This design was run with modified .lib files in place of the original ASAP7 PDK's. Gate delays, capacitances and power were changed (see the excerpt below), so these are not the results of the original ASAP7. The PDK's .lef, .gds and wire RC files are unchanged.

### config.mk
export PLATFORM = asap7
export DESIGN_NAME = imem_loader_flat
export DESIGN_NICKNAME = d
export VERILOG_FILES = /design/src/rtl/imem_loader_if.sv /design/src/rtl/imem_loader.sv /design/src/flat_wrapper.sv
export SDC_FILE = /design/constraint.sdc
export NUM_CORES = 1
export LEC_CHECK = 0
export BC_NLDM_LIB_FILES = /design/modified/asap7sc7p5t_AO_RVT_FF_nldm_211120.lib /design/modified/asap7sc7p5t_INVBUF_RVT_FF_nldm_220122.lib /design/modified/asap7sc7p5t_OA_RVT_FF_nldm_211120.lib /design/modified/asap7sc7p5t_SIMPLE_RVT_FF_nldm_211120.lib /design/modified/asap7sc7p5t_SEQ_RVT_FF_nldm_220123.lib
export BUFFER_PORTS_ARGS = -buffer_cell BUFx2_ASAP7_75t_R
export CORE_UTILIZATION = 45
export CORNER = BC
export CTS_CLUSTER_DIAMETER = 5
export DETAILED_ROUTE_END_ITERATION = 8
export PLACE_DENSITY = 0.72
export SLEW_MARGIN = 10
export SYNTH_ARGS = -nofsm -noshare
export SYNTH_HDL_FRONTEND = slang
export SYNTH_SLANG_ARGS = --single-unit
### constraint.sdc
# times in ps, capacitances in fF
create_clock -name clk -period 520 [get_ports clk]
set_clock_uncertainty 15 [all_clocks]
set_input_delay 52 -clock clk [delete_from_list [all_inputs] [get_ports clk]]
set_output_delay 52 -clock clk [all_outputs]
set_load 5 [all_outputs]
### src/rtl/imem_loader_if.sv
// Byte-stream input and instruction-memory write port of the boot loader.
interface imem_loader_if #(
  parameter int unsigned AW = 10
);
  logic          in_valid;
  logic [7:0]    in_data;
  logic          in_ready;
  logic          we;
  logic [AW-1:0] waddr;
  logic [31:0]   wdata;

  modport master (output in_valid, in_data, input in_ready, we, waddr, wdata);
  modport slave  (input in_valid, in_data, output in_ready, we, waddr, wdata);
endinterface

### src/rtl/imem_loader.sv
// Boot-time instruction-memory loader: 16-bit LE word-count header, then 4 bytes per word.
// IMEM_LOADER_BE_EN selects big-endian word assembly (default little-endian).
module imem_loader #(
  parameter int unsigned DEPTH = 1024,
  parameter int unsigned AW    = 10
) (
  input  logic          clk,
  input  logic          rst,
  input  logic          start,
  imem_loader_if.slave  bus,
  output logic          busy,
  output logic          done,
  output logic          error,
  output logic          cpu_rst
);

  typedef enum logic [2:0] {IDLE, LEN0, LEN1, DATA, DONE, ERR} state_t;

  localparam logic [16:0] DEPTH_W = 17'(DEPTH);

  state_t      state;
  logic [15:0] len;
  logic [15:0] word_cnt;
  logic [1:0]  byte_cnt;
  logic [31:0] asm_q;

  logic        accept_c;
  logic [1:0]  lane_c;
  logic [31:0] word_c;
  logic [15:0] len_full_c;
  logic        last_word_c;

  assign bus.in_ready = (state == LEN0) || (state == LEN1) || (state == DATA);
  assign accept_c     = bus.in_valid && bus.in_ready;
  assign len_full_c   = {bus.in_data, len[7:0]};
  assign last_word_c  = (17'(word_cnt) + 17'd1) == 17'(len);

`ifdef IMEM_LOADER_BE_EN
  assign lane_c = 2'd3 - byte_cnt;
`else
  assign lane_c = byte_cnt;
`endif

  // Word as it stands once the current byte is merged into its lane.
  always_comb begin
    word_c = asm_q;
    word_c[{lane_c, 3'b000} +: 8] = bus.in_data;
  end

  always_ff @(posedge clk) begin
    if (rst) begin
      state     <= IDLE;
      len       <= '0;
      word_cnt  <= '0;
      byte_cnt  <= '0;
      asm_q     <= '0;
      bus.we    <= 1'b0;
      bus.waddr <= '0;
      bus.wdata <= '0;
      busy      <= 1'b0;
      done      <= 1'b0;
      error     <= 1'b0;
      cpu_rst   <= 1'b1;
    end else begin
      bus.we <= 1'b0;
      case (state)
        IDLE: begin
          if (start) begin
            state <= LEN0;
            busy  <= 1'b1;
          end
        end
        LEN0: begin
          if (accept_c) begin
            len[7:0] <= bus.in_data;
            state    <= LEN1;
          end
        end
        LEN1: begin
          if (accept_c) begin
            len[15:8] <= bus.in_data;
            if (len_full_c == 16'd0) begin
              state   <= DONE;
              busy    <= 1'b0;
              done    <= 1'b1;
              cpu_rst <= 1'b0;
            end else if ({1'b0, len_full_c} > DEPTH_W) begin
              state <= ERR;
              busy  <= 1'b0;
              error <= 1'b1;
            end else begin
              state    <= DATA;
              byte_cnt <= '0;
              word_cnt <= '0;
            end
          end
        end
        DATA: begin
          if (accept_c) begin
            asm_q    <= word_c;
            byte_cnt <= byte_cnt + 2'd1;
            if (byte_cnt == 2'd3) begin
              bus.we    <= 1'b1;
              bus.waddr <= word_cnt[AW-1:0];
              bus.wdata <= word_c;
              word_cnt  <= word_cnt + 16'd1;
              // Final write, done and reset release all appear in the same cycle.
              if (last_word_c) begin
                state   <= DONE;
                busy    <= 1'b0;
                done    <= 1'b1;
                cpu_rst <= 1'b0;
              end
            end
          end
        end
        DONE: begin
          if (start) begin
            state   <= LEN0;
            busy    <= 1'b1;
            done    <= 1'b0;
            cpu_rst <= 1'b1;
          end
        end
        ERR: begin
          if (start) begin
            state <= LEN0;
            busy  <= 1'b1;
            error <= 1'b0;
          end
        end
        default: state <= IDLE;
      endcase
    end
  end

endmodule
### src/flat_wrapper.sv
// flat-port wrapper written by rule: the top's interface ports become plain ports
module imem_loader_flat 
#(
  parameter int unsigned DEPTH = 1024,
  parameter int unsigned AW    = 10
)
  (clk, rst, start, busy, done, error, cpu_rst, bus_in_valid, bus_in_data, bus_in_ready, bus_we, bus_waddr, bus_wdata);
  imem_loader_if #(.AW(AW)) bus_i ();
  input  logic clk;
  input  logic rst;
  input  logic start;
  output logic busy;
  output logic done;
  output logic error;
  output logic cpu_rst;
  input wire logic [$bits(bus_i.in_valid)-1:0] bus_in_valid;
  input wire logic [$bits(bus_i.in_data)-1:0] bus_in_data;
  output wire logic [$bits(bus_i.in_ready)-1:0] bus_in_ready;
  output wire logic [$bits(bus_i.we)-1:0] bus_we;
  output wire logic [$bits(bus_i.waddr)-1:0] bus_waddr;
  output wire logic [$bits(bus_i.wdata)-1:0] bus_wdata;
  assign bus_i.in_valid = bus_in_valid;
  assign bus_i.in_data = bus_in_data;
  assign bus_in_ready = bus_i.in_ready;
  assign bus_we = bus_i.we;
  assign bus_waddr = bus_i.waddr;
  assign bus_wdata = bus_i.wdata;
  imem_loader #(.DEPTH(DEPTH), .AW(AW)) u_core (.clk(clk), .rst(rst), .start(start), .bus(bus_i), .busy(busy), .done(done), .error(error), .cpu_rst(cpu_rst));
endmodule
### asap7_excerpts/config.mk
# Excerpt of asap7/config.mk
# A value set with ?= is a default, which the design's own settings replace.
export DONT_USE_CELLS          = *x1p*_ASAP7* *xp*_ASAP7*
export DONT_USE_CELLS          += SDF* ICG*
export MIN_ROUTING_LAYER       ?= M2
export MIN_CLK_ROUTING_LAYER   ?= M4
export MAX_ROUTING_LAYER       ?= M7
### asap7_excerpts/tech.lef
# Excerpt of asap7/lef/asap7_tech_1x_201209.lef
LAYER M1
  TYPE ROUTING ;
  DIRECTION VERTICAL ;
  PITCH 0.036 ;
  WIDTH 0.018 ;
END M1
LAYER M2
  TYPE ROUTING ;
  DIRECTION HORIZONTAL ;
  WIDTH 0.018 ;
  PITCH 0.045 0.036 ;
END M2
LAYER M3
  TYPE ROUTING ;
  DIRECTION VERTICAL ;
  PITCH 0.036 ;
  WIDTH 0.018 ;
END M3
LAYER M4
  TYPE ROUTING ;
  DIRECTION HORIZONTAL ;
  PITCH 0.048 ;
  WIDTH 0.024 ;
END M4
LAYER M5
  TYPE ROUTING ;
  DIRECTION VERTICAL ;
  PITCH 0.048 ;
  WIDTH 0.024 ;
END M5
LAYER M6
  TYPE ROUTING ;
  DIRECTION HORIZONTAL ;
  PITCH 0.064 ;
  WIDTH 0.032 ;
END M6
LAYER M7
  TYPE ROUTING ;
  DIRECTION VERTICAL ;
  PITCH 0.064 ;
  WIDTH 0.032 ;
  TYPE ROUTING ;
  DIRECTION VERTICAL ;
END M7
# Excerpt of asap7/lef/asap7sc7p5t_28_R_1x_220121a.lef
SITE asap7sc7p5t
  CLASS CORE ;
  SIZE 0.054 BY 0.270 ;
END asap7sc7p5t
### asap7_excerpts/setRC.tcl
# Excerpt of asap7/setRC.tcl
# Resistance in kohm and capacitance in fF, per um of wire. Final timing uses extracted values instead.
set_layer_rc -layer M2 -resistance 4.62311E-02 -capacitance 1.84542E-01
set_layer_rc -layer M3 -resistance 3.63251E-02 -capacitance 1.53955E-01
set_layer_rc -layer M4 -resistance 2.03083E-02 -capacitance 1.89434E-01
set_layer_rc -layer M5 -resistance 1.93005E-02 -capacitance 1.71593E-01
set_layer_rc -layer M6 -resistance 1.18619E-02 -capacitance 1.76146E-01
set_layer_rc -layer M7 -resistance 1.25311E-02 -capacitance 1.47030E-01
set_wire_rc -signal -resistance 3.23151E-02 -capacitance 1.73323E-01
set_wire_rc -clock -resistance 5.13971E-02 -capacitance 1.44549E-01
### asap7_excerpts/modified/cells.lib
/* modified .lib: these are not the original PDK's values */
/* An excerpt, not the whole library; the values are the modified ones that the flow read. It holds,
   for a selection of cell families, the type with the most total area after synthesis (run 1). Some
   cells of the worst setup path after synthesis (run 1) are included. Delay tables are given for
   some arcs of that path, cut to the rows and columns near its slews and loads. Of an arc's
   conditions, only those that set its delay on the path are kept. The other tables are samples, cut
   to their first index points. All files have the units and conditions of the first. Everything
   else is left out. */
/* /design/modified/asap7sc7p5t_AO_RVT_FF_nldm_211120.lib (modified) */
library (asap7sc7p5t_AO_RVT_FF_nldm_211120) {
  delay_model : table_lookup;
  capacitive_load_unit (1,ff);
  leakage_power_unit : "1pW";
  time_unit : "1ps";
  voltage_unit : "1V";
  nom_voltage : 0.77;
  lu_table_template (delay_template_7x7_x1) {
    variable_1 : input_net_transition;
    variable_2 : total_output_net_capacitance;
  }
  cell (AO21x1_ASAP7_75t_R) {
    area : 0.08748;
    leakage_power () {
      value : 89.3965;
    }
    pin (Y) {
      direction : output;
      function : "(A1 * A2) + (B)";
      max_capacitance : 46.08;
    }
    pin (A1) {
      direction : input;
      capacitance : 0.496006;
    }
    pin (A2) {
      direction : input;
      capacitance : 0.507338;
    }
    pin (B) {
      direction : input;
      capacitance : 0.50757;
    }
  }
  cell (AO31x2_ASAP7_75t_R) {
    area : 0.23328;
    pin (Y) {
      direction : output;
      function : "(A1 * A2 * A3) + (B)";
      max_capacitance : 92.16;
      timing () {
        related_pin : "A3";
        timing_sense : positive_unate;
        timing_type : combinational;
        cell_rise (delay_template_7x7_x1) {
          index_1 ("20, 40, 80");
          index_2 ("2.88, 5.76");
          values ( \
            "25.0606, 30.4721", \
            "27.3267, 32.8009", \
            "30.7844, 36.3358" \
          );
        }
      }
    }
    pin (A1) {
      direction : input;
      capacitance : 0.989288;
    }
    pin (A2) {
      direction : input;
      capacitance : 0.926136;
    }
    pin (A3) {
      direction : input;
      capacitance : 0.91808;
    }
    pin (B) {
      direction : input;
      capacitance : 0.796777;
    }
  }
}
/* /design/modified/asap7sc7p5t_INVBUF_RVT_FF_nldm_220122.lib (modified) */
library (asap7sc7p5t_INVBUF_RVT_FF_nldm_211120) {
  lu_table_template (delay_template_7x7_x1) {
    variable_1 : input_net_transition;
    variable_2 : total_output_net_capacitance;
  }
  power_lut_template (power_template_7x7_x1) {
    variable_1 : input_transition_time;
    variable_2 : total_output_net_capacitance;
  }
  cell (BUFx2_ASAP7_75t_R) {
    area : 0.0729;
    leakage_power () {
      value : 117.421;
    }
    pin (Y) {
      direction : output;
      function : "A";
      max_capacitance : 92.16;
      timing () {
        related_pin : "A";
        timing_sense : positive_unate;
        timing_type : combinational;
        cell_fall (delay_template_7x7_x1) {
          index_1 ("10, 20");
          index_2 ("2.88, 5.76, 11.52");
          values ( \
            "26.385, 32.1779, 42.7959", \
            "31.1805, 36.9775, 47.531" \
          );
        }
      }
      internal_power () {
        related_pin : "A";
        rise_power (power_template_7x7_x1) {
          index_1 ("5, 10, 20");
          index_2 ("1.44, 2.88");
          values ( \
            "0.218548, 0.228521", \
            "0.212006, 0.220691", \
            "0.206452, 0.212519" \
          );
        }
      }
    }
    pin (A) {
      direction : input;
      capacitance : 0.663598;
    }
  }
  cell (INVx1_ASAP7_75t_R) {
    area : 0.04374;
    leakage_power () {
      value : 37.8348;
    }
    pin (Y) {
      direction : output;
      function : "!A";
      max_capacitance : 46.08;
      timing () {
        related_pin : "A";
        timing_sense : negative_unate;
        timing_type : combinational;
        cell_rise (delay_template_7x7_x1) {
          index_1 ("5, 10, 20");
          index_2 ("0.72, 1.44, 2.88");
          values ( \
            "9.67835, 13.3584, 20.5646", \
            "12.4326, 16.4921, 23.6658", \
            "16.3303, 21.7226, 30.2197" \
          );
        }
      }
    }
    pin (A) {
      direction : input;
      capacitance : 0.546973;
    }
  }
}
/* /design/modified/asap7sc7p5t_OA_RVT_FF_nldm_211120.lib (modified) */
library (asap7sc7p5t_OA_RVT_FF_nldm_211120) {
  lu_table_template (delay_template_7x7_x1) {
    variable_1 : input_net_transition;
    variable_2 : total_output_net_capacitance;
  }
  power_lut_template (power_template_7x7_x1) {
    variable_1 : input_transition_time;
    variable_2 : total_output_net_capacitance;
  }
  cell (OA211x2_ASAP7_75t_R) {
    area : 0.11664;
    leakage_power () {
      value : 119.758;
    }
    pin (Y) {
      direction : output;
      function : "(A1 * B * C) + (A2 * B * C)";
      max_capacitance : 92.16;
      timing () {
        related_pin : "B";
        timing_sense : positive_unate;
        timing_type : combinational;
        when : "(A1 * !A2 * C)";
        cell_rise (delay_template_7x7_x1) {
          index_1 ("5, 10");
          index_2 ("1.44, 2.88, 5.76");
          values ( \
            "33.5753, 38.4031, 46.428", \
            "35.2879, 40.1142, 48.1426" \
          );
        }
      }
      internal_power () {
        related_pin : "C";
        when : "(!A1 * A2 * B)";
        rise_power (power_template_7x7_x1) {
          index_1 ("5, 10");
          index_2 ("1.44, 2.88");
          values ( \
            "0.191078, 0.196073", \
            "0.189306, 0.194132" \
          );
        }
      }
    }
    pin (A1) {
      direction : input;
      capacitance : 0.411286;
    }
    pin (A2) {
      direction : input;
      capacitance : 0.433518;
    }
    pin (B) {
      direction : input;
      capacitance : 0.332133;
    }
    pin (C) {
      direction : input;
      capacitance : 0.339918;
    }
  }
}
/* /design/modified/asap7sc7p5t_SIMPLE_RVT_FF_nldm_211120.lib (modified) */
library (asap7sc7p5t_SIMPLE_RVT_FF_nldm_250407) {
  lu_table_template (delay_template_7x7) {
    variable_1 : input_net_transition;
    variable_2 : total_output_net_capacitance;
  }
  cell (AND3x1_ASAP7_75t_R) {
    area : 0.08748;
    cell_leakage_power : 119.937;
    leakage_power () {
      value : 119.937;
    }
    pin (Y) {
      direction : output;
      function : "(A * B * C)";
      max_capacitance : 46.08;
    }
    pin (A) {
      direction : input;
      capacitance : 0.718654;
    }
    pin (B) {
      direction : input;
      capacitance : 0.673692;
    }
    pin (C) {
      direction : input;
      capacitance : 0.709959;
    }
  }
  cell (AND5x1_ASAP7_75t_R) {
    area : 0.11664;
    pin (Y) {
      direction : output;
      function : "(A * B * C * D * E)";
      max_capacitance : 368.64;
      timing () {
        related_pin : "A";
        timing_sense : positive_unate;
        timing_type : combinational;
        cell_rise (delay_template_7x7) {
          index_1 ("20, 40, 80");
          index_2 ("5.76, 11.52");
          values ( \
            "81.3341, 111.934", \
            "89.5327, 120.23", \
            "100.051, 131.339" \
          );
        }
      }
    }
    pin (A) {
      direction : input;
      capacitance : 0.622359;
    }
    pin (B) {
      direction : input;
      capacitance : 0.573143;
    }
    pin (C) {
      direction : input;
      capacitance : 0.571589;
    }
    pin (D) {
      direction : input;
      capacitance : 0.571234;
    }
    pin (E) {
      direction : input;
      capacitance : 0.616446;
    }
  }
  cell (NAND2x1_ASAP7_75t_R) {
    area : 0.08748;
    cell_leakage_power : 128.52;
    leakage_power () {
      value : 128.52;
    }
    pin (Y) {
      direction : output;
      function : "(!A) + (!B)";
      max_capacitance : 46.08;
      timing () {
        related_pin : "A";
        timing_sense : negative_unate;
        timing_type : combinational;
        cell_rise (delay_template_7x7) {
          index_1 ("5, 10");
          index_2 ("0.72, 1.44, 2.88");
          values ( \
            "13.3385, 16.7824, 23.4768", \
            "16.1576, 19.6221, 26.3621" \
          );
        }
      }
    }
    pin (A) {
      direction : input;
      capacitance : 1.00345;
    }
    pin (B) {
      direction : input;
      capacitance : 1.00491;
    }
  }
  cell (NOR2x1_ASAP7_75t_R) {
    area : 0.08748;
    cell_leakage_power : 70.6443;
    leakage_power () {
      value : 70.6443;
    }
    pin (Y) {
      direction : output;
      function : "(!A * !B)";
      max_capacitance : 46.08;
      timing () {
        related_pin : "A";
        timing_sense : negative_unate;
        timing_type : combinational;
        cell_rise (delay_template_7x7) {
          index_1 ("5, 10");
          index_2 ("0.72, 1.44, 2.88");
          values ( \
            "11.2577, 14.392, 20.5223", \
            "13.2798, 16.5141, 22.6751" \
          );
        }
      }
    }
    pin (A) {
      direction : input;
      capacitance : 0.827974;
    }
    pin (B) {
      direction : input;
      capacitance : 0.839184;
    }
  }
  cell (OR3x1_ASAP7_75t_R) {
    area : 0.08748;
    cell_leakage_power : 99.0171;
    leakage_power () {
      value : 99.0171;
    }
    pin (Y) {
      direction : output;
      function : "(A) + (B) + (C)";
      max_capacitance : 46.08;
    }
    pin (A) {
      direction : input;
      capacitance : 0.666769;
    }
    pin (B) {
      direction : input;
      capacitance : 0.625451;
    }
    pin (C) {
      direction : input;
      capacitance : 0.659193;
    }
  }
  cell (OR3x2_ASAP7_75t_R) {
    area : 0.10206;
    pin (Y) {
      direction : output;
      function : "(A) + (B) + (C)";
      max_capacitance : 92.16;
      timing () {
        related_pin : "A";
        timing_sense : positive_unate;
        timing_type : combinational;
        cell_fall (delay_template_7x7) {
          index_1 ("20, 40");
          index_2 ("2.88, 5.76");
          values ( \
            "44.8653, 51.995", \
            "53.2215, 60.3737" \
          );
        }
      }
    }
    pin (A) {
      direction : input;
      capacitance : 0.667662;
    }
    pin (B) {
      direction : input;
      capacitance : 0.625397;
    }
    pin (C) {
      direction : input;
      capacitance : 0.656276;
    }
  }
  cell (XNOR2x2_ASAP7_75t_R) {
    area : 0.16038;
    cell_leakage_power : 234.635;
    leakage_power () {
      value : 234.635;
    }
    pin (Y) {
      direction : output;
      function : "(A * B) + (!A * !B)";
      max_capacitance : 92.16;
      timing () {
        related_pin : "A";
        timing_sense : non_unate;
        timing_type : combinational;
        cell_rise (delay_template_7x7) {
          index_1 ("20, 40");
          index_2 ("1.44, 2.88");
          values ( \
            "24.3912, 26.7065", \
            "27.3596, 29.6746" \
          );
        }
      }
    }
    pin (A) {
      direction : input;
      capacitance : 1.16882;
    }
    pin (B) {
      direction : input;
      capacitance : 1.09549;
    }
  }
}
/* /design/modified/asap7sc7p5t_SEQ_RVT_FF_nldm_220123.lib (modified) */
library (asap7sc7p5t_SEQ_RVT_FF_nldm_220123) {
  lu_table_template (delay_template_7x7) {
    variable_1 : input_net_transition;
    variable_2 : total_output_net_capacitance;
  }
  power_lut_template (passive_power_template_7x1) {
    variable_1 : input_transition_time;
  }
  cell (DFFHQNx1_ASAP7_75t_R) {
    area : 0.2916;
    leakage_power () {
      value : 278.791;
    }
    pin (QN) {
      direction : output;
      function : "IQN";
      max_capacitance : 46.08;
      timing () {
        related_pin : "CLK";
        timing_sense : non_unate;
        timing_type : rising_edge;
        cell_fall (delay_template_7x7) {
          index_1 ("5, 10");
          index_2 ("0.72, 1.44");
          values ( \
            "36.4097, 40.4416", \
            "38.133, 42.1683" \
          );
        }
      }
    }
    pin (CLK) {
      direction : input;
      capacitance : 0.428048;
      internal_power () {
        when : "(!D * !QN)";
        fall_power (passive_power_template_7x1) {
          index_1 ("5, 10, 20");
          values ( \
            "0.430663, 0.427187, 0.424093" \
          );
        }
      }
    }
    pin (D) {
      direction : input;
      capacitance : 0.509507;
    }
    ff (IQN,IQNN) {
      clocked_on : "CLK";
      next_state : "!D";
    }
  }
}
(results with the modified .lib)
* Word level (Yosys, flattened, before mapping)
Cells that the tools add are included.
** Cells by class
- $mul :: 0
- Mux-type cells :: 44
- Equal/unequal tests :: 20
- Add/subtract/negate cells :: 4
- Shifts and indexed selects :: 2
- Bitwise gates (word level) :: 2
- Magnitude comparators :: 1
- Reduce and logical (&&, ||, !) cells :: 21
- Divide/modulo/power cells :: 0
** Operators by type and width (count)
- $mux 16 :: 5
- $bwmux 32 :: 1
- $pmux 16 s2 :: 1
- $shift 8x7->32 const A :: 1
- $shiftx 8x7->32 :: 1
- $mux 3 :: 8
- $mux 1 :: 19
- $add 16x1->17 const B :: 1
- $eq 17x16->1 :: 1
- $add 16x1->16 const B :: 1
- $gt 16x11->1 const B :: 1
- $logic_not 16->1 :: 1
- $ne 2x2->1 const B :: 7
- $reduce_and 7->1 :: 2
- $pmux 3 s4 :: 1
- $reduce_and 6->1 :: 2
- $ne 2x1->1 const B :: 5
- $reduce_and 5->1 :: 2
- $pmux 1 s3 :: 3
- $mux 2 :: 4
- $neg 5->7 :: 1
- $eq 3x2->1 const B :: 2
- $eq 3x3->1 const B :: 2
- $reduce_and 2->1 :: 3
- other kinds (14) :: 19
** Word-level totals
- ROM bits :: 0
- Output and inout bits :: 48
- Bits in writable memories :: 0
- Bits in registers :: 116
- Memories :: 0
- Bits in latches :: 0

* Longest topological paths before layout
Gate-level depths: netlist (run 1).
- Word-level depth :: 6
- Mapped depth :: 11
- Gate-level depth less buffers :: 8

* Least setup slack after synthesis (run 1)
Ideal clock, no wire load.
- Path type :: register to register
- Start point :: register u_core.word_cnt[4]
- End point :: register u_core.busy
- Data arrival time :: 427.8 ps
- Setup time :: 17.1 ps
- Slack :: 60.1 ps
- Stages on the path, launching flop included :: 12
- Cell sequence :: DFFHQNx1 > BUFx3 > OR3x2 > OR4x1 > BUFx2 > XNOR2x2 > AND5x1 > AND5x1 > AO31x2 > AO21x1 > OA211x2 > BUFx3
** On the way
- Longest elaborated chain between the ends :: 4
** Ends and longest elaborated chain
- start: declaration :: RTL line imem_loader.sv:23 : logic [15:0] word_cnt;
- start signal: assignment :: RTL line imem_loader.sv:106 : word_cnt <= word_cnt + 16'd1;
- $add 16x1->17 :: RTL line imem_loader.sv:36 : assign last_word_c = (17'(word_cnt) + 17'd1) == 17'(len);
- $eq 17x16->1 :: RTL line imem_loader.sv:36
- $ne 2x1->1 (no line)
- $reduce_and 7->1 (no line)
- end signal: assignment :: RTL line imem_loader.sv:60 : busy <= 1'b0;
- end signal: assignment :: RTL line imem_loader.sv:70 : busy <= 1'b1;
- end signal: assignment :: RTL line imem_loader.sv:84 : busy <= 1'b0;
- end: declaration :: RTL line imem_loader.sv:11 : output logic busy,
No other way between the ends.
A chain may end at the register's enable or synchronous reset.

* Worst setup path after layout (run 1)
- Start point :: register u_core.word_cnt[0]
- End point :: register u_core.busy
The elaborated chain is that of the path after synthesis.

* Use of the excerpt's cells after synthesis (run 1)
** Instances and area
- DFFHQNx1 :: count 108, area 31.493 µm²
- OA211x2 :: count 81, area 9.448 µm²
- BUFx2 :: count 114, area 8.311 µm²
- NAND2x1 :: count 85, area 7.436 µm²
- INVx1 :: count 80, area 3.499 µm²
- XNOR2x2 :: count 15, area 2.406 µm²
- AO21x1 :: count 20, area 1.750 µm²
- OR3x1 :: count 18, area 1.575 µm²
- AND3x1 :: count 11, area 0.962 µm²
- NOR2x1 :: count 10, area 0.875 µm²
- AND5x1 :: count 3, area 0.350 µm²
- AO31x2 :: count 1, area 0.233 µm²
- OR3x2 :: count 1, area 0.102 µm²
- types not in the excerpt (21) :: count 100, area 12.189 µm²
- all cells :: count 647, area 80.627 µm²

* Worst setup path after synthesis (run 1), arc by arc
Ideal clock, no wire load.
** Launch
- Path type :: register to register
- Launch clock arrival :: 0.0 ps
** Arc by arc
- DFFHQNx1 :: timing arc CLK -> QN, transitions rise -> fall, slew at the input 0.0 ps, load 0.80 fF, cell delay 35.1 ps, arrival at the output 35.1 ps
- BUFx3 :: timing arc A -> Y, transitions fall -> fall, slew at the input 15.1 ps, load 6.68 fF, cell delay 31.3 ps, arrival at the output 66.4 ps
- OR3x2 :: timing arc A -> Y, transitions fall -> fall, slew at the input 22.0 ps, load 5.36 fF, cell delay 51.8 ps, arrival at the output 118.2 ps
- OR4x1 :: timing arc C -> Y, transitions fall -> fall, slew at the input 31.0 ps, load 0.66 fF, cell delay 43.9 ps, arrival at the output 162.1 ps
- BUFx2 :: timing arc A -> Y, transitions fall -> fall, slew at the input 15.1 ps, load 6.73 fF, cell delay 36.4 ps, arrival at the output 198.5 ps
- XNOR2x2 :: timing arc A -> Y, transitions fall -> rise, slew at the input 30.1 ps, load 0.57 fF, cell delay 24.5 ps, arrival at the output 223.0 ps
- AND5x1 :: timing arc B -> Y, transitions rise -> rise, slew at the input 7.0 ps, load 0.62 fF, cell delay 51.2 ps, arrival at the output 274.2 ps
- AND5x1 :: timing arc A -> Y, transitions rise -> rise, slew at the input 22.7 ps, load 0.92 fF, cell delay 56.7 ps, arrival at the output 331.0 ps
- AO31x2 :: timing arc A3 -> Y, transitions rise -> rise, slew at the input 26.0 ps, load 3.89 fF, cell delay 27.6 ps, arrival at the output 358.6 ps
- AO21x1 :: timing arc A1 -> Y, transitions rise -> rise, slew at the input 21.3 ps, load 0.33 fF, cell delay 16.6 ps, arrival at the output 375.2 ps
- OA211x2 :: timing arc B -> Y, transitions rise -> rise, slew at the input 7.9 ps, load 0.80 fF, cell delay 32.4 ps, arrival at the output 407.6 ps
- BUFx3 :: timing arc A -> Y, transitions rise -> rise, slew at the input 14.2 ps, load 0.51 fF, cell delay 20.2 ps, arrival at the output 427.8 ps
** End of the path
- Data arrival time :: 427.8 ps
- Required time :: 487.9 ps
- Slack :: 60.1 ps

(results with the modified .lib)
==> results of run 1 <==
## registers in the layout, summed over array words and instances, names as in the netlist, 2 cells and up
name              count
u_core.asm_q         24
u_core.byte_cnt       2
u_core.word_cnt      16
u_core.bus.waddr     10
u_core.len           16
u_core.bus.wdata     32
u_core.state          3
## power by group through the flow
stage / Clock (W) / Combinational [W] / Sequential [W]
after detailed placement: 0 / 0.000199 / 0.000245
final: 0.000151 / 0.000201 / 0.000238
after global placement: 0 / 0.000196 / 0.000245
after CTS: 0.000153 / 0.000201 / 0.000238
after floorplan: 0 / 0.000194 / 0.000237
after global routing: 0.000162 / 0.000211 / 0.000240
## cells by family after synthesis
| logic type | after synthesis |
|---|---|
| and+or+nand+nor | 166 |
| DFF | 108 |
| AOI/OAI and AO/OA | 154 |
| xor gates and xnor gates | 19 |
| buffers and inverters | 200 |
## placed cells by master (no fill, tap or decap), drive strengths merged, types with 3 or more instances in the layout
master	synthesis	final
DFFHQN	108	108
NAND2	86	86
BUF	120	84
INV	80	83
OA211	81	81
AO21	20	20
OR3	19	19
XNOR2	15	15
OAI21	13	13
AND3	11	11
NOR2	10	10
OA21	10	10
AND2	9	9
OR2	9	9
AOI211	8	8
AOI21	7	7
AND4	7	7
AO32	6	6
NOR3	5	5
XOR2	4	4
OR5	4	4
AND5	3	3
OR4	3	3
## worst max-delay path, cell delays in order, from the launching register on
cell and delay (ps):
DFFHQNx1 71, OR4x1 71, OR4x1 79, XNOR2x2 29, AND5x1 52, AND5x1 59, AO31x2 29, AO21x1 18
OA211x2 32
## through the flow
step | worst slack [ps] | instances
6_report | 50.7 | 713
4_1_cts | 51.8 | 713
3_3_place_gp | 57.7 | 690
3_5_place_dp | 53.0 | 690
5_1_grt | 40.3 | 713
2_1_floorplan | 60.1 | 647
## worst paths after layout
kind	from	endpoint	slack [ps]	depth (start not counted)
max	u_core.word_cnt[0]	u_core.busy	51	8
min	bus_in_data[2]	u_core.bus.wdata[26]	6	3
max reg2reg	u_core.word_cnt[0]	u_core.busy	51	8
min reg2reg	u_core.done	u_core.done	28	1
## layout make-up
class | count | area share
clock buffers | 11 | 0.0141
inverters | 80 | 0.0430
well taps | 98 | 0.0349
flip-flops and latches | 108 | 0.385
repair buffers | 73 | 0.0661
multi-input cells | 339 | 0.450
clock inverters | 4 | 0.00731
## metal layers
| metal | wire length (um) | share of wire |
|---|---|---|
| M6 | 0 | 0 |
| M5 | 56 | 0.039 |
| M3 | 698 | 0.49 |
| M2 | 554 | 0.39 |
| M7 | 0 | 0 |
| M4 | 113 | 0.079 |
## timing repair
| action | 4_1_cts | 5_1_grt |
|---|---|---|
| hold buffers | 8 | 0 |
| gates resized for setup | 0 | 0 |
| hold endpoints to repair | 11 | 0 |
| setup endpoints to repair | 0 | 0 |
==> results.py, run 1 <==
metrics = {
    "power_and_ir_drop": {
        "power_frac_seq": 0.403,
        "power_density_mw_per_mm2": 7210,
        "power_w": 0.000590,
        "internal_power_w": 0.000364,
        "p_leak_nw": 80.7,
        "switchingPower_w": 0.000225,
        "clkPwrFrac": 0.256,
        "max-vdd-ir-drop_uv": 1930,
        "pwr-share-comb": 0.341,
        "sw_frac_of_total": 0.382,
    },
    "cts": {
        "htree_num_levels": 3,
        "cts_buffers": 9,
        "cts_setup_buffers": 0,
        "clkSinkCount": 108,
        "clk_path_buf_depth": 2,
        "clk_latency_ps": 79,
        "clockRootBuffer": "BUFx4",
        "cts_tree": "done",
        "clkTransAtPathRegs_ps": 32,
    },
    "place": {
        "dp_hpwl_um": 985,
        "gp_congestion": 0.557,
        "port_buffers": 59,
        "place_area_um2": 79.5,
    },
    "route": {
        "dr.first_iter.drc_count": 134,
        "num_vias": 5109,
        "first_pass_iters": 4,
        "wirelength_um": 1420,
        "vias_per_cell": 7.17,
        "drc": 0,
        "routedWlPerCell_um": 2.00,
        "ant_nets": 0,
    },
    "timing": {
        "tightest_slew_ps": 169,
        "final.period_utilization": 0.903,
        "slew_violations": 0,
        "min_period_ps": 469,
        "finalSetupViolCount": 0,
        "slew_headroom": 0.471,
        "hold_viol": 0,
        "fin_hold_ws_ps": 6.17,
        "rsz0062_at_grt": "false",
        "fin_tns_setup_ps": 0,
        "maxClockFrequency_mhz": 2130,
    },
    "floorplan": {
        "die_w_um": 15.4,
        "row_count": 49,
        "die_area_um2": 237,
        "die_h_um": 15.4,
        "start_util": 0.457,
        "core_um2": 176,
        "ioPinCount": 60,
    },
    "synth": {
        "synth-xor-area-share": 0.0378,
        "synthSimpleGateAreaFrac": 0.190,
        "synth_common_cells": "BUFx2 (114), DFFHQNx1 (108), NAND2x1 (85)",
        "syn_nets": 659,
        "syn_inst": 647,
        "synth_fa_ha_area_frac": 0,
        "synth_area_um2": 80.6,
        "ys_types": 34,
        "synth_most_common_cell": "BUFx2",
        "netlist.area_leader.share": 0.391,
        "synth_comb_area_leader": "compound AO/OA/AOI/OAI gates",
        "synthArstFlopShare": 0,
        "synth_compound_area_frac": 0.227,
        "yosys_register_bits": 108,
        "ys_seq_area_frac": 0.391,
        "yosysTopAreaCell": "DFFHQNx1",
        "yosys-top-cells-area": "DFFHQNx1 (39%), OA211x2 (12%), BUFx2 (10%), NAND2x1 (9.2%), INVx1 (4.3%)",
        "synthFlopType": "DFFHQNx1",
        "syn_area_per_cell_um2": 0.125,
        "yosysWarnings": 1,
    },
    "global_route": {
        "use_m4": 0.0149,
        "grt_util_all_layers": 0.0750,
        "grt_pass1_wl_um": 2260,
        "grt_start_max_net_pins": 52,
        "grt_pass1_vias": 4650,
        "grt_overflow": 0,
        "grt_util_m3": 0.150,
        "grtUsagem2": 0.172,
        "top_usage_layer": "M2",
    },
    "final_layout": {
        "num_antenna_cells": 0,
        "fillers": 882,
        "syn2layout_area_growth_pct": 1.45,
        "fin_area_um2": 81.8,
        "layout-drive-gt1-share": 0.364,
        "fin_util": 0.464,
        "seq_area_um2": 31.5,
        "multi_input_area_um2": 36.8,
        "layout.nets": 623,
    },
    "worst_setup_path": {
        "path_max_fanout": 10,
        "crit_required_ps": 573,
        "cp-end-kind": "flop",
        "crit_arrival_ps": 522,
        "start_kind": "flop",
        "path_class": "flop to flop",
    },
    "hold_path": {
        "hp-class": "primary input to flop",
    },
    "run_status": {
        "run_status": "complete, no violations",
    },
    "job": {
        "cap_viol_max_count": 0,
    },
}
No activity file was read; power rests on OpenSTA's default activity.
==> run 2: changes to the inputs <==
- CORE_UTILIZATION: 45 -> 23
- PLACE_DENSITY: 0.72 -> 0.47
(results with the modified .lib)
==> run 2 against run 1 <==
Effect of this change:
- die area up 81%
- sequential cell count unchanged
- sequential power about the same
- sequential share of layout area down 0.85 points
- cell count up 6.6%
- worst setup slack better by 4.1 ps
- clock power up 18%
- critical path depth unchanged
- clock-buffer cell count up 1
- combinational power about the same
- critical endpoint unchanged
- highest routed layer unchanged
==> results.py, run 2 (same netlist as run 1, synthesis figures left out) <==
metrics = {
    "route": {
        "m4_wirelength_um": 85,
        "wirelength_um": 1630,
        "first_pass_iters": 4,
        "routedWlPerCell_um": 2.15,
        "wl_m3_um": 723,
        "vias_per_cell": 6.73,
        "dr.first_iter.drc_count": 143,
        "m2_length_um": 781,
        "num_vias": 5111,
        "drc": 0,
        "ant_nets": 0,
    },
    "cts": {
        "htree_num_levels": 3,
        "clkTransAtPathRegs_ps": 34,
        "clockRootBuffer": "BUFx4",
        "cts.repair.resized": 0,
        "clk_latency_ps": 82,
        "clk_path_buf_depth": 2,
        "cts_setup_buffers": 0,
        "cts_buffers": 9,
        "cts_tree": "done",
        "clkSinkCount": 108,
    },
    "worst_setup_path": {
        "regToRegStartpoint": "u_core.word_cnt[4]",
        "cp-end-kind": "flop",
        "crit_arrival_ps": 520,
        "path_class": "flop to flop",
        "crit_path_frequent_cell": "AND5x1",
        "start_kind": "flop",
        "cp.depth": 8,
        "timing.rr.end": "u_core.busy",
        "worst-r2r-cell-count": 8,
        "crit_end": "u_core.busy",
        "path_cells": "OR3x2 -> OR4x1 -> XNOR2x2 -> AND5x1 -> AND5x1 -> AO31x2 -> AO21x1 -> OA211x2",
        "slowest_delay_ps": 76,
        "crit_required_ps": 574,
        "r2r_setup_slack_ps": 55,
        "slowest_stage": "OR4x1",
        "cp.buffers_inverters": 0,
        "cp_top_family": "simple AND/OR/NAND/NOR gates",
        "crit_start": "u_core.word_cnt[4]",
        "path_max_fanout": 10,
    },
    "timing": {
        "hold_viol": 0,
        "slew_violations": 0,
        "tightest_slew_ps": 188,
        "min_period_ps": 465,
        "fin_tns_setup_ps": 0,
        "finalSetupViolCount": 0,
        "slew_headroom": 0.412,
        "rsz0062_at_grt": "false",
        "maxClockFrequency_mhz": 2150,
        "final.period_utilization": 0.895,
        "fin_hold_ws_ps": 4.60,
    },
    "final_layout": {
        "multi_input_area_um2": 36.8,
        "largest_reg_flops": 32,
        "finalNonFillerCells": 760,
        "fillers": 1533,
        "mostFrequentLayoutCell": "DFFHQNx1",
        "layout.nets": 629,
        "num_antenna_cells": 0,
        "layout-drive-gt1-share": 0.370,
        "syn2layout_area_growth_pct": 3.73,
        "seq_area_um2": 31.5,
        "final_cell_mix": "DFFHQNx1 (108), NAND2x1 (85), OA211x2 (81)",
        "fin_util": 0.240,
        "top_register": "u_core.bus.wdata",
        "reg_top3": "u_core.bus.wdata: 32 flops, u_core.asm_q: 24 flops",
    },
    "global_route": {
        "grt_util_all_layers": 0.0464,
        "grt_pass1_vias": 4655,
        "grt_pass1_wl_um": 2530,
        "grt_start_max_net_pins": 74,
        "grt_overflow": 0,
    },
    "floorplan": {
        "row_count": 69,
        "core_um2": 348,
        "ioPinCount": 60,
        "die_h_um": 20.7,
        "start_util": 0.232,
        "die_area_um2": 429,
        "die_w_um": 20.7,
    },
    "place": {
        "dp_cells": 732,
        "port_buffers": 59,
        "gp_congestion": 0.529,
        "dp_hpwl_um": 1120,
    },
    "power_and_ir_drop": {
        "max-vdd-ir-drop_uv": 2020,
        "p_leak_nw": 82.1,
        "switchingPower_w": 0.000229,
        "pwr-share-comb": 0.325,
        "sw_frac_of_total": 0.372,
        "clkPwrFrac": 0.288,
        "power_frac_seq": 0.387,
        "internal_power_w": 0.000387,
        "power_density_mw_per_mm2": 7370,
    },
    "hold_path": {
        "hp-class": "primary input to flop",
    },
    "run_status": {
        "run_status": "complete, no violations",
    },
    "job": {
        "cap_viol_max_count": 0,
    },
}
-- run 2: changes by cell type in the layout (fill, tap and decap cells not counted) --
cell | before | now
BUFx2 | 67 | 71
BUFx24 | 0 | 1
BUFx3 | 6 | 7
BUFx4f | 0 | 1
BUFx5 | 2 | 1
BUFx6f | 0 | 1
CKINVDCx5p33 | 1 | 0
INVx1 | 79 | 80
INVx4 | 0 | 1
INVx5 | 2 | 1
-- run 2: worst min path at each step --
stage | cells past startpoint | from | to | slack [ps]
global route | 4 | start | u_core.done | 4
CTS | 3 | bus_in_data[7] | u_core.bus.wdata[31] | 3
finish | 3 | bus_in_data[7] | u_core.bus.wdata[31] | 5
floorplan | 1 | u_core.done | u_core.done | 24
global placement | 1 | u_core.bus.wdata[31] | u_core.bus.wdata[31] | 26
detailed placement | 1 | u_core.done | u_core.done | 26
-- run 2: power groups by stage --
stage               logic [W]  registers, W  clock network [W]
floorplan            0.000194      0.000237                  0
global placement     0.000200      0.000247                  0
detailed placement   0.000199      0.000246                  0
CTS                  0.000202      0.000239           0.000181
global route         0.000212      0.000242           0.000190
finish               0.000200      0.000239           0.000178
-- run 2: routing by layer --
metal | vias up | global-route usage | part of all wire
M3 | 169 | 0.0814 | 0.44
M7 | - | 0 | 0
M2 | 2875 | 0.120 | 0.48
M4 | 41 | 0.0124 | 0.052
M6 | 0 | 0 | 0
M1 | 2026 | - | -
M5 | 0 | 0.0147 | 0.027
-- run 2: layout make-up --
class | count | area share
Multi-Input combinational cell | 339 | 0.440
Timing Repair Buffer | 79 | 0.0710
Inverter | 80 | 0.0420
Clock buffer | 12 | 0.0190
Sequential cell | 108 | 0.377
Tap cell | 138 | 0.0481
Clock inverter | 4 | 0.00366
-- run 2: what timing repair did --
action	in CTS	in global routing
hold buffers	12	0
hold endpoints to repair	8	0
endpoints found under the setup margin	0	0
-- run 2: worst min-delay path, delay by kind of cell --
family,cells,cell delay (ps)
buffers and inverters,1,28
AOI/OAI and AO/OA,2,34
-- run 2: stage by stage --
| step | power, W | cell area (um^2) | setup WS [ps] |
|---|---|---|---|
| floorplan | 0.000431 | 80.6 | 60.1 |
| global placement | 0.000447 | 80.9 | 59.8 |
| detailed placement | 0.000445 | 80.9 | 60.7 |
| CTS | 0.000622 | 83.6 | 55.9 |
| global route | 0.000644 | 83.6 | 43.7 |
| finish | 0.000617 | 83.6 | 54.8 |
==> run 3: changes to the inputs <==
- clock period: 520 -> 570 ps (I/O delays scaled with it)
(results with the modified .lib)
==> run 3 against run 2 <==
Effect of this change:
- critical endpoint unchanged
- via count decreased by 2.6%
- sequential power decreased by 8.8%
- total power down 7.9%
- largest cell class unchanged
- combinational power shrank 9%
- register-to-register slack improved by 18 ps
- core utilization hardly changed
- cell count is 1.7% lower
==> results.py, run 3 (same netlist as run 1, synthesis figures left out) <==
metrics = {
    "cts": {
        "cts_buffers": 9,
        "cts_hold_buf": 3,
        "cts_setup_buffers": 0,
        "htree_num_levels": 3,
        "cts.repair.resized": 0,
        "clk_path_buf_depth": 2,
        "clkTransAtPathRegs_ps": 35,
        "clockRootBuffer": "BUFx4",
        "clk_latency_ps": 84,
        "cts_tree": "done",
        "clkSinkCount": 108,
    },
    "hold_path": {
        "hp-class": "primary input to flop",
    },
    "worst_setup_path": {
        "crit_arrival_ps": 553,
        "crit_required_ps": 626,
        "path_cells": "OR4x1 -> OR4x1 -> XNOR2x2 -> AND5x1 -> AND5x1 -> AO31x2 -> AO21x1 -> OA211x2",
        "slowest_stage": "OR4x1",
        "cp.depth": 8,
        "crit_end": "u_core.busy",
        "timing.rr.end": "u_core.busy",
        "cp_top_family": "simple AND/OR/NAND/NOR gates",
        "regToRegStartpoint": "u_core.word_cnt[1]",
        "slowest_delay_ps": 87,
        "worst-r2r-cell-count": 8,
        "crit_start": "u_core.word_cnt[1]",
        "r2r_setup_slack_ps": 73,
        "cp-end-kind": "flop",
        "path_max_fanout": 12,
        "path_class": "flop to flop",
        "cp.buffers_inverters": 0,
        "start_kind": "flop",
    },
    "route": {
        "routedWlPerCell_um": 2.15,
        "vias_per_cell": 6.67,
        "drc": 0,
        "m2_length_um": 765,
        "first_pass_iters": 4,
        "wirelength_um": 1600,
        "dr.first_iter.drc_count": 147,
        "ant_nets": 0,
        "m4_wirelength_um": 82,
        "wl_m3_um": 709,
        "num_vias": 4980,
    },
    "timing": {
        "slew_headroom": 0.468,
        "hold_viol": 0,
        "final.period_utilization": 0.872,
        "min_period_ps": 497,
        "slew_violations": 0,
        "finalSetupViolCount": 0,
        "rsz0062_at_grt": "false",
        "fin_tns_setup_ps": 0,
        "tightest_slew_ps": 170,
        "maxClockFrequency_mhz": 2010,
    },
    "global_route": {
        "grt_pass1_vias": 4514,
        "grt_pass1_wl_um": 2460,
        "grt_overflow": 0,
        "grt_start_max_net_pins": 69,
        "grt_util_all_layers": 0.0456,
    },
    "floorplan": {
        "core_um2": 348,
        "start_util": 0.232,
        "row_count": 69,
        "die_w_um": 20.7,
        "ioPinCount": 60,
        "die_h_um": 20.7,
        "die_area_um2": 429,
    },
    "final_layout": {
        "layout-drive-gt1-share": 0.358,
        "mostFrequentLayoutCell": "DFFHQNx1",
        "num_antenna_cells": 0,
        "syn2layout_area_growth_pct": 3.58,
        "fillers": 1537,
        "top_register": "u_core.bus.wdata",
        "multi_input_area_um2": 36.8,
        "layout.nets": 616,
        "reg_top3": "u_core.bus.wdata: 32 flops, u_core.asm_q: 24 flops",
        "final_cell_mix": "DFFHQNx1 (108), NAND2x1 (85), OA211x2 (81)",
        "largest_reg_flops": 32,
        "seq_area_um2": 31.5,
        "finalNonFillerCells": 747,
    },
    "job": {
        "cap_viol_max_count": 0,
    },
    "place": {
        "gp_congestion": 0.551,
        "dp_cells": 727,
        "dp_hpwl_um": 1120,
        "port_buffers": 59,
    },
    "power_and_ir_drop": {
        "power_density_mw_per_mm2": 6800,
        "max-vdd-ir-drop_uv": 1910,
        "p_leak_nw": 80.7,
    },
    "run_status": {
        "run_status": "complete, no violations",
    },
}
[run 3: final cells by class]
cell class | instances | area share
inverters | 80 | 0.0421
repair buffers | 66 | 0.0588
flip-flops and latches | 108 | 0.377
multi-input cells | 339 | 0.440
clock inverters | 6 | 0.0173
clock buffers | 10 | 0.0162
well taps | 138 | 0.0482
[run 3: how the worst min path moves through the flow]
stage	startpoint	to	slack (ps)	cells past startpoint
3_3_place_gp	u_core.done	u_core.done	26	1
3_5_place_dp	u_core.bus.wdata[31]	u_core.bus.wdata[31]	26	1
2_1_floorplan	u_core.done	u_core.done	24	1
6_report	rst	u_core.word_cnt[0]	2	2
4_1_cts	bus_in_data[5]	u_core.bus.wdata[29]	0.3	3
5_1_grt	rst	u_core.bus.wdata[25]	0.4	2
[run 3: stage by stage]
step / util / total power, W / setup slack (ps) / cell area (um^2) / hold slack, ps
2_1_floorplan: - / 0.000394 / 110 / 80.6 / 23.9
3_3_place_gp: 0.231 / 0.000406 / 74.7 / 80.4 / 25.9
3_5_place_dp: 0.231 / 0.000405 / 74.8 / 80.4 / 25.6
4_1_cts: 0.240 / 0.000572 / 71.2 / 83.4 / 0.271
5_1_grt: 0.240 / 0.000592 / 57.0 / 83.5 / 0.392
6_report: 0.240 / 0.000568 / 72.7 / 83.5 / 1.83
[run 3: power breakdown]
part / switching [W] / internal [W] / total [W]
combinational: 0.0000930 / 0.0000885 / 0.000182
clock: 0.0000994 / 0.0000688 / 0.000168
sequential: 0.0000260 / 0.000192 / 0.000218
total: 0.000218 / 0.000349 / 0.000568
[run 3: routing by layer]
metal | global-route usage | up-vias | part of all wire
M1 | - | 2000 | -
M2 | 0.115 | 2769 | 0.48
M3 | 0.0813 | 172 | 0.44
M4 | 0.0130 | 39 | 0.051
M5 | 0.0152 | 0 | 0.029
M6 | 0 | 0 | 0
M7 | 0 | - | 0
[run 3: worst register-to-register path: cells and delay by family, from the launching register on]
family | cells | stage delay (ps)
flip-flops | 1 | 72
AND/OR/NAND/NOR | 4 | 288
XOR/XNOR | 1 | 30
AO/OA/AOI/OAI | 3 | 80
